$ cat src/rtl/dmem_arbiter.sv
// rtl/dmem_arbiter.sv - two-port data-memory arbiter and access sequencer (round-robin option: DMEM_ARB_RR_EN)
module dmem_arbiter #(
   parameter int ADDR_W = 16,
   parameter int DATA_W = 32
) (
   input  logic              clk,
   input  logic              rst,

   input  logic              m0_req,
   input  logic              m0_we,
   input  logic [ADDR_W-1:0] m0_addr,
   input  logic [DATA_W-1:0] m0_wdata,
   output logic              m0_gnt,
   output logic              m0_rvalid,
   output logic [DATA_W-1:0] m0_rdata,
   output logic              m0_err,

   input  logic              m1_req,
   input  logic              m1_we,
   input  logic [ADDR_W-1:0] m1_addr,
   input  logic [DATA_W-1:0] m1_wdata,
   output logic              m1_gnt,
   output logic              m1_rvalid,
   output logic [DATA_W-1:0] m1_rdata,
   output logic              m1_err,

   output logic              mem_writeEn,
   output logic              mem_readEn,
   output logic [ADDR_W-1:0] mem_address,
   output logic [DATA_W-1:0] mem_dataIn,
   input  logic [DATA_W-1:0] mem_dataOut,

   output logic              busy
);

   typedef enum logic [1:0] {
      S_IDLE   = 2'd0,
      S_ACCESS = 2'd1,
      S_DONE   = 2'd2
   } state_t;

   state_t              state;
   state_t              state_nx;

   // Latched command of the current winner
   logic                win;
   logic                cmd_we;
   logic [ADDR_W-1:0]   cmd_addr;
   logic [DATA_W-1:0]   cmd_wdata;

   logic                any_req;
   logic                pick;
   logic                latch;
   logic                misaligned;

   assign any_req    = m0_req | m1_req;
   assign misaligned = |cmd_addr[1:0];
   assign busy       = (state != S_IDLE);

`ifdef DMEM_ARB_RR_EN
   // Port served most recently; reset to port 1 so the first tie goes to port 0
   logic last;

   // Round-robin choice: on a tie the port not served last wins
   always_comb begin
      pick = 1'b0;
      if (m0_req && m1_req) begin
         pick = ~last;
      end else if (m1_req) begin
         pick = 1'b1;
      end
   end

   // Pointer moves on every entry into ACCESS
   always_ff @(posedge clk or negedge rst) begin
      if (!rst) begin
         last <= 1'b1;
      end else if (latch) begin
         last <= pick;
      end
   end
`else
   // Fixed priority: port 0 wins whenever it requests
   always_comb begin
      pick = ~m0_req;
   end
`endif

   // State register
   always_ff @(posedge clk or negedge rst) begin
      if (!rst) begin
         state <= S_IDLE;
      end else begin
         state <= state_nx;
      end
   end

   // Next state, command latch enable and all strobes/pulses
   always_comb begin
      state_nx    = state;
      latch       = 1'b0;
      m0_gnt      = 1'b0;
      m1_gnt      = 1'b0;
      m0_rvalid   = 1'b0;
      m1_rvalid   = 1'b0;
      m0_err      = 1'b0;
      m1_err      = 1'b0;
      mem_writeEn = 1'b0;
      mem_readEn  = 1'b0;
      mem_address = '0;
      mem_dataIn  = '0;
      case (state)
         S_IDLE: begin
            if (any_req) begin
               latch    = 1'b1;
               state_nx = S_ACCESS;
            end
         end
         S_ACCESS: begin
            m0_gnt   = ~win;
            m1_gnt   = win;
            if (!misaligned) begin
               mem_writeEn = cmd_we;
               mem_readEn  = ~cmd_we;
               mem_address = cmd_addr;
               if (cmd_we) begin
                  mem_dataIn = cmd_wdata;
               end
            end
            state_nx = S_DONE;
         end
         S_DONE: begin
            m0_rvalid = ~win;
            m1_rvalid = win;
            m0_err    = ~win & misaligned;
            m1_err    = win & misaligned;
            // A request still high here is a fresh command
            if (any_req) begin
               latch    = 1'b1;
               state_nx = S_ACCESS;
            end else begin
               state_nx = S_IDLE;
            end
         end
         default: begin
            state_nx = S_IDLE;
         end
      endcase
   end

   // Capture the winner's command at arbitration
   always_ff @(posedge clk or negedge rst) begin
      if (!rst) begin
         win       <= 1'b0;
         cmd_we    <= 1'b0;
         cmd_addr  <= '0;
         cmd_wdata <= '0;
      end else if (latch) begin
         win       <= pick;
         cmd_we    <= pick ? m1_we    : m0_we;
         cmd_addr  <= pick ? m1_addr  : m0_addr;
         cmd_wdata <= pick ? m1_wdata : m0_wdata;
      end
   end

   // Read data: loaded at the close of ACCESS for reads, cleared on misalignment
   always_ff @(posedge clk or negedge rst) begin
      if (!rst) begin
         m0_rdata <= '0;
         m1_rdata <= '0;
      end else if (state == S_ACCESS) begin
         if (misaligned) begin
            if (win) begin
               m1_rdata <= '0;
            end else begin
               m0_rdata <= '0;
            end
         end else if (!cmd_we) begin
            if (win) begin
               m1_rdata <= mem_dataOut;
            end else begin
               m0_rdata <= mem_dataOut;
            end
         end
      end
   end

endmodule
$ cat config.mk
export PLATFORM = asap7
export DESIGN_NAME = dmem_arbiter
export DESIGN_NICKNAME = d
export VERILOG_FILES = /design/src/rtl/dmem_arbiter.sv
export SDC_FILE = /design/constraint.sdc
export NUM_CORES = 1
export LEC_CHECK = 0
export ABC_AREA = 1
export BUFFER_PORTS_ARGS = -buffer_cell BUFx2_ASAP7_75t_R
export CORE_UTILIZATION = 57
export CORNER = BC
export CTS_CLUSTER_DIAMETER = 40
export CTS_CLUSTER_SIZE = 8
export DETAILED_ROUTE_END_ITERATION = 7
export PLACE_DENSITY_LB_ADDON = 0.08
export SLEW_MARGIN = 40
export SYNTH_ARGS = -nofsm -noshare
export SYNTH_HDL_FRONTEND = slang
export SYNTH_SLANG_ARGS = --single-unit
export TNS_END_PERCENT = 30
$ cat constraint.sdc
# times in ps, capacitances in fF
create_clock -name clk -period 250 [get_ports clk]
set_input_delay 50 -clock clk [delete_from_list [all_inputs] [get_ports clk]]
set_output_delay 50 -clock clk [all_outputs]
set_load 2 [all_outputs]
==> flow_metrics.tcl, run 1 <==
set metrics [dict create \
    cp_max_fo 8 \
    die_w_um 15.6 \
    syn2layout_area_growth_pct 29.5 \
    synthXorXnorAreaFrac_pct 0 \
    wirelength_mm 2.25 \
    drt_iter0_markers 104 \
    fin_crit_sh_pct 104 \
    via_count 7885 \
    fmax_ghz 3.86 \
    cts.sinks 116 \
    power_density_nw_per_um2 23500 \
    start_util_pct 58.8 \
    outcome "finished, violations left" \
    clk_path_buf_depth 2 \
    setup_slack_ps -8.78 \
    cts-buffers-inserted 17 \
    grt_pass1_wl_mm 3.65 \
    maxCapViolations 0 \
    core_area_sq_um 179 \
    crit_end "mem_dataIn[2]" \
    placed_cells 1259 \
    yosys.area_share.simple_pct 24.1 \
    grt_pass1_vias 7699 \
    slew_headroom_pct 54.2 \
    worst_pin_slew_ps 147 \
    ys_seq_area_share_pct 41.8 \
    ioPinCount 255 \
    htreeDepth 4 \
    synthCells 825 \
    worstSetupPathType "reg -> out" \
    violations "hold timing, setup timing" \
    grt_max_degree 67 \
    dpl_cell_area_sq_um 129 \
    cts_tree "done" \
    drtAntennaViolNets 0 \
    fin_hold_ws_ps -1.76 \
    place_hpwl_mm 1.70 \
    setup_tns_ps -217 \
    synth_area_sq_um 105 \
    drt_pass1_iterations 3 \
    startpoint_type "flip-flop" \
    ys_types 20 \
    synth_area_per_cell_sq_um 0.127 \
    die_h_um 15.6 \
    clk_pin_slew_ps 11 \
    synth_comb_area_leader "simple AND/OR/NAND/NOR gates" \
    diodes 0 \
    reg2reg_to "m0_rdata[30]" \
    clk_latency_ps 59 \
    crit_start "cmd_addr[0]" \
    overflow 0 \
    end_kind "output pin" \
    finalHoldViolations 2 \
    dp_worst_setup_slack_ps 28.5 \
    rsz0062_at_grt "yes" \
    row_count 49 \
    m4WireLength_um 308 \
    cp.arrival_ps 209 \
    fin_area_sq_um 136 \
    wl_per_cell_um 1.73 \
    final_cells 1299 \
    ys_warn_count 1 \
    r2r_setup_slack_ps 35 \
    wl_m2_um 726 \
    cts_root_buffer "BUFx4" \
    synthAdderAreaFrac_pct 0 \
    finalClockSkew_ps 2.81 \
    setup_viol 33 \
    ys_seq_elements 116 \
    max-vdd-ir-drop_mv 8.00 \
    die_area_sq_um 243 \
    timing.rr.start "cmd_addr[0]" \
    ff2ff_path_depth 7 \
    track_usage_pct 11.5 \
    numPortBuffers 252 \
    hp-class "in -> async" \
    drv_slew 0 \
    viasPerCell 6.07 \
    route.detailed.drc 0 \
    power_mw 3.20 \
    gp_congestion 0.563 \
    required_ps 200 \
    drive_above_1_share_pct 28.7 \
    p_leak_nw 66.3 \
    routed-wl-m3_mm 1.06 \
    synth_compound_area_share_pct 20.4 \
    fin_crit_ps 259 \
    nNetsFinal 1322 \
]
-- placed cells by master, fill, tap and decap left out --
cell / instances
INVx3: 3
NAND2x2: 2
NAND3x1: 34
BUFx8: 3
DFFASRHQNx1: 116
NOR3x1: 2
NOR2x1: 93
INVx1: 196
INVx5: 1
AND3x1: 17
BUFx12: 6
BUFx3: 43
BUFx4: 1
OAI21x1: 146
BUFx6f: 14
INVx2: 2
TIEHIx1: 116
AND2x2: 17
TIELOx1: 2
BUFx2: 226
AO21x1: 50
BUFx4f: 2
BUFx10: 17
NOR2x2: 8
NAND2x1: 84
-- metrics by stage --
step	hold slack [ps]	utilization (%)
final	-1.76	76.2
after global routing	1.66	76.2
after CTS	4.39	76.1
after detailed placement	44.7	72.0
after global placement	44.1	72.0
after floorplan	33.1	-
-- report_power, final --
part           switching, mW  leakage (nW)  total, mW  internal (mW)
Sequential             0.101          12.9       1.02          0.918
Combinational          0.789          48.0       1.28          0.494
Clock                  0.293          5.35      0.901          0.609
Total                   1.18          66.3       3.20           2.02
-- state kept, by name, summed over array words and instances, names as in the netlist --
name	flops
win	1
m1_rdata	32
cmd_addr	16
state	2
cmd_we	1
m0_rdata	32
cmd_wdata	32
-- what timing repair did --
item / 4_1_cts / 5_1_grt
pin swaps: 2 / 2
hold buffers: 0 / 0
setup buffers: 5 / 1
gates cloned: 2 / 0
setup endpoints to repair: 50 / 50
resized for setup: 42 / 3
-- worst max-delay path: stages (launching register included) --
cell	delay, ps
DFFASRHQNx1	48
NAND2x2	19
NOR2x2	12
NAND2x2	20
BUFx6f	21
NOR2x1	9
BUFx3	16
-- logic make-up (layout without fill, tap and decap cells) --
family                 count (synthesis)  after routing
DFF                                  116            116
buffers and inverters                254            514
and+or+nand+nor                      257            257
other                                  2            118
AOI/OAI and AO/OA                    196            196
-- per-layer routing --
| metal | global-route usage, % | up-vias | share of wire [%] |
|---|---|---|---|
| M1 | - | 3087 | - |
| M2 | 24.6 | 4074 | 32 |
| M3 | 22.3 | 563 | 47 |
| M4 | 4.93 | 159 | 14 |
| M5 | 5.08 | 2 | 6.7 |
| M6 | 0 | 0 | 0 |
| M7 | 0 | - | 0 |
-- layout make-up --
type                            count  area (sq um)
Multi-Input combinational cell    453          47.1
Sequential cell                   116          44.0
Fill cell                         988          42.5
Timing Repair Buffer              284          22.6
Inverter                          198          8.69
Clock buffer                       28          5.44
Tie cell                          118          5.16
Tap cell                           98          2.86
Clock inverter                      4         0.321
-- synth_stat cells, drive strengths merged --
cell,number,area share (%)
AND3,17,1.4
AO21,50,4.2
NAND2,86,7.3
TIELO,1,0.042
NOR3,2,0.31
OAI21,146,16
AND2,17,1.4
BUF,56,5.3
NOR2,101,8.5
NAND3,34,5.2
DFFASRHQN,116,42
INV,198,8.3
TIEHI,1,0.042
-- how the worst min path moves through the flow --
stage,startpoint,to,slack [ps],cells past startpoint
after global placement,m0_rdata[20],m0_rdata[20],44,3
after detailed placement,m0_rdata[22],m0_rdata[22],45,3
after floorplan,rst,cmd_addr[0],33,0
after CTS,rst,m0_rdata[20],4,2
final,rst,m0_rdata[20],-2,2
after global routing,rst,m0_rdata[20],2,2
Power figures use the tool's default switching activity.
==> run 2: changes to the inputs <==
--- a/config.mk
+++ b/config.mk
@@ -13,6 +13,7 @@
 export CTS_CLUSTER_SIZE = 8
 export DETAILED_ROUTE_END_ITERATION = 7
 export PLACE_DENSITY_LB_ADDON = 0.08
+export RECOVER_POWER = 25
 export SLEW_MARGIN = 40
 export SYNTH_ARGS = -nofsm -noshare
 export SYNTH_HDL_FRONTEND = slang
==> run 2 against run 1 <==
Compared with the run above: the run ends with setup timing unresolved; sequential power about the same; register-to-register slack got worse by 4 ps; clock power about the same; combinational power about the same; first-iteration DRC count increased by 23%; final cell count unchanged; total power about the same; final area about the same; worst setup slack about the same; largest cell class unchanged; critical path depth unchanged; clock-buffer cell count unchanged; critical path type unchanged; clock skew about the same.
==> flow_metrics.tcl, run 2 (synthesis results as in run 1) <==
set metrics [dict create \
    via_count 7945 \
    worstSetupPathType "reg -> out" \
    row_count 49 \
    track_usage_pct 11.5 \
    die_w_um 15.6 \
    cp.arrival_ps 209 \
    cts-buffers-inserted 17 \
    cts.sinks 116 \
    max-vdd-ir-drop_mv 8.01 \
    drv_slew 0 \
    layout_common_cells "228 x BUFx2, 196 x INVx1, 146 x OAI21x1" \
    ioPinCount 255 \
    timing.rr.start "cmd_addr[0]" \
    fmax_ghz 3.86 \
    multiInputGateArea_sq_um 47.1 \
    power_density_nw_per_um2 23600 \
    p_leak_nw 66.2 \
    cp_max_fo 8 \
    wl_per_cell_um 1.74 \
    start_util_pct 58.8 \
    die_h_um 15.6 \
    cts_root_buffer "BUFx4" \
    worst_pin_slew_ps 248 \
    gp_congestion 0.563 \
    critPathMaxStageDelay_ps 48 \
    end_kind "output pin" \
    grt_pass1_wl_mm 3.65 \
    startpoint_type "flip-flop" \
    fin_crit_ps 259 \
    violations "setup timing" \
    reg_top3 "cmd_wdata (32), m0_rdata (32), m1_rdata (32)" \
    maxCapViolations 0 \
    outcome "finished, violations left" \
    clk_path_buf_depth 2 \
    place_hpwl_mm 1.70 \
    setup_slack_ps -8.78 \
    overflow 0 \
    path_common_cell "NAND2x2" \
    htreeDepth 4 \
    slew_headroom_pct 22.5 \
    hp-class "in -> reg" \
    setup_viol 33 \
    fillers 988 \
    numPortBuffers 252 \
    drive_above_1_share_pct 28.7 \
    finalHoldViolations 0 \
    layout_commonest_cell "BUFx2" \
    worstHoldStart "m0_wdata[2]" \
    wirelength_mm 2.26 \
    clk_pin_slew_ps 11 \
    grt_max_degree 67 \
    seq_area_sq_um 44.0 \
    crit_start "cmd_addr[0]" \
    grt_pass1_vias 7699 \
    setup_tns_ps -227 \
    route.detailed.drc 0 \
    post-route-util_pct 76.2 \
    cts_hold_repair.buffers 0 \
    drt_iter0_markers 128 \
    nNetsFinal 1322 \
    drtAntennaViolNets 0 \
    cts_tree "done" \
    drt_pass1_iterations 4 \
    viasPerCell 6.12 \
    cp_slowest_cell "DFFASRHQNx1" \
    syn2layout_area_growth_pct 29.4 \
    die_area_sq_um 243 \
    required_ps 200 \
    clk_latency_ps 59 \
    diodes 0 \
    core_area_sq_um 179 \
    cp_cell_sequence "NAND2x2 -> NOR2x2 -> NAND2x2 -> BUFx6f -> NOR2x1 -> BUFx3" \
    rsz0062_at_grt "yes" \
    finalClockSkew_ps 2.80 \
    fin_crit_sh_pct 104 \
]
==> run 2: cell types whose count changed in the layout (fill, tap and decap cells not counted) <==
cell and change:
BUFx2 +2, BUFx3 -1, BUFx6f -1
==> run 2: path summary, 6_finish.rpt <==
kind                                      end  slack, ps  cells after the start
worst min register to register   m0_rdata[13]         45                      3
worst max-delay path            mem_dataIn[2]         -9                      6
max in group asynchronous       cmd_wdata[24]        151                      2
worst min-delay path             cmd_wdata[2]         13                      4
min in group asynchronous        m0_rdata[17]         26                      2
worst max register to register    m0_rdata[0]         31                      7
==> run 2: where the power goes <==
| part | switching (mW) | internal [mW] |
|---|---|---|
| combinational | 0.790 | 0.493 |
| clock | 0.293 | 0.609 |
| sequential | 0.101 | 0.919 |
| total | 1.18 | 2.02 |
==> run 2: cell type report <==
type | count | area share, %
clock buffer | 28 | 4.00
clock inverter | 4 | 0.236
inverter | 198 | 6.39
multi-input combinational | 453 | 34.6
sequential | 116 | 32.3
tap | 98 | 2.10
tie | 118 | 3.79
timing repair buffer | 284 | 16.5
==> run 2: layer usage <==
metal	wire length (um)	GRT usage (%)
M2	726	24.6
M3	1060	22.3
M4	315	4.93
M5	151	5.08
M6	0	0
M7	0	0
==> run 2: per-stage QoR <==
stage                     instances  hold WS, ps  area (sq um)  total power [mW]  setup slack [ps]
final                          1299         13.1           136              3.20             -8.78
after global routing           1299         9.57           136              3.31             -16.3
after CTS                      1298         4.39           136              3.21             -10.4
after detailed placement       1259         44.7           129              2.30              28.5
after global placement         1259         44.1           129              2.28              30.9
after floorplan                 941         33.1           110              1.97              54.6
==> run 2: worst max-delay path: cells and delay by family (launching register included) <==
kind	cells	cell delay (ps)
buffers and inverters	2	37
AND/OR/NAND/NOR	4	61
flip-flops	1	48
==> run 2: what timing repair did <==
item,CTS,global route
hold endpoints to repair,0,0
pin swaps,2,2
gates resized for setup,42,3
setup buffers,5,1
setup endpoints to repair,50,50
gates cloned,2,0
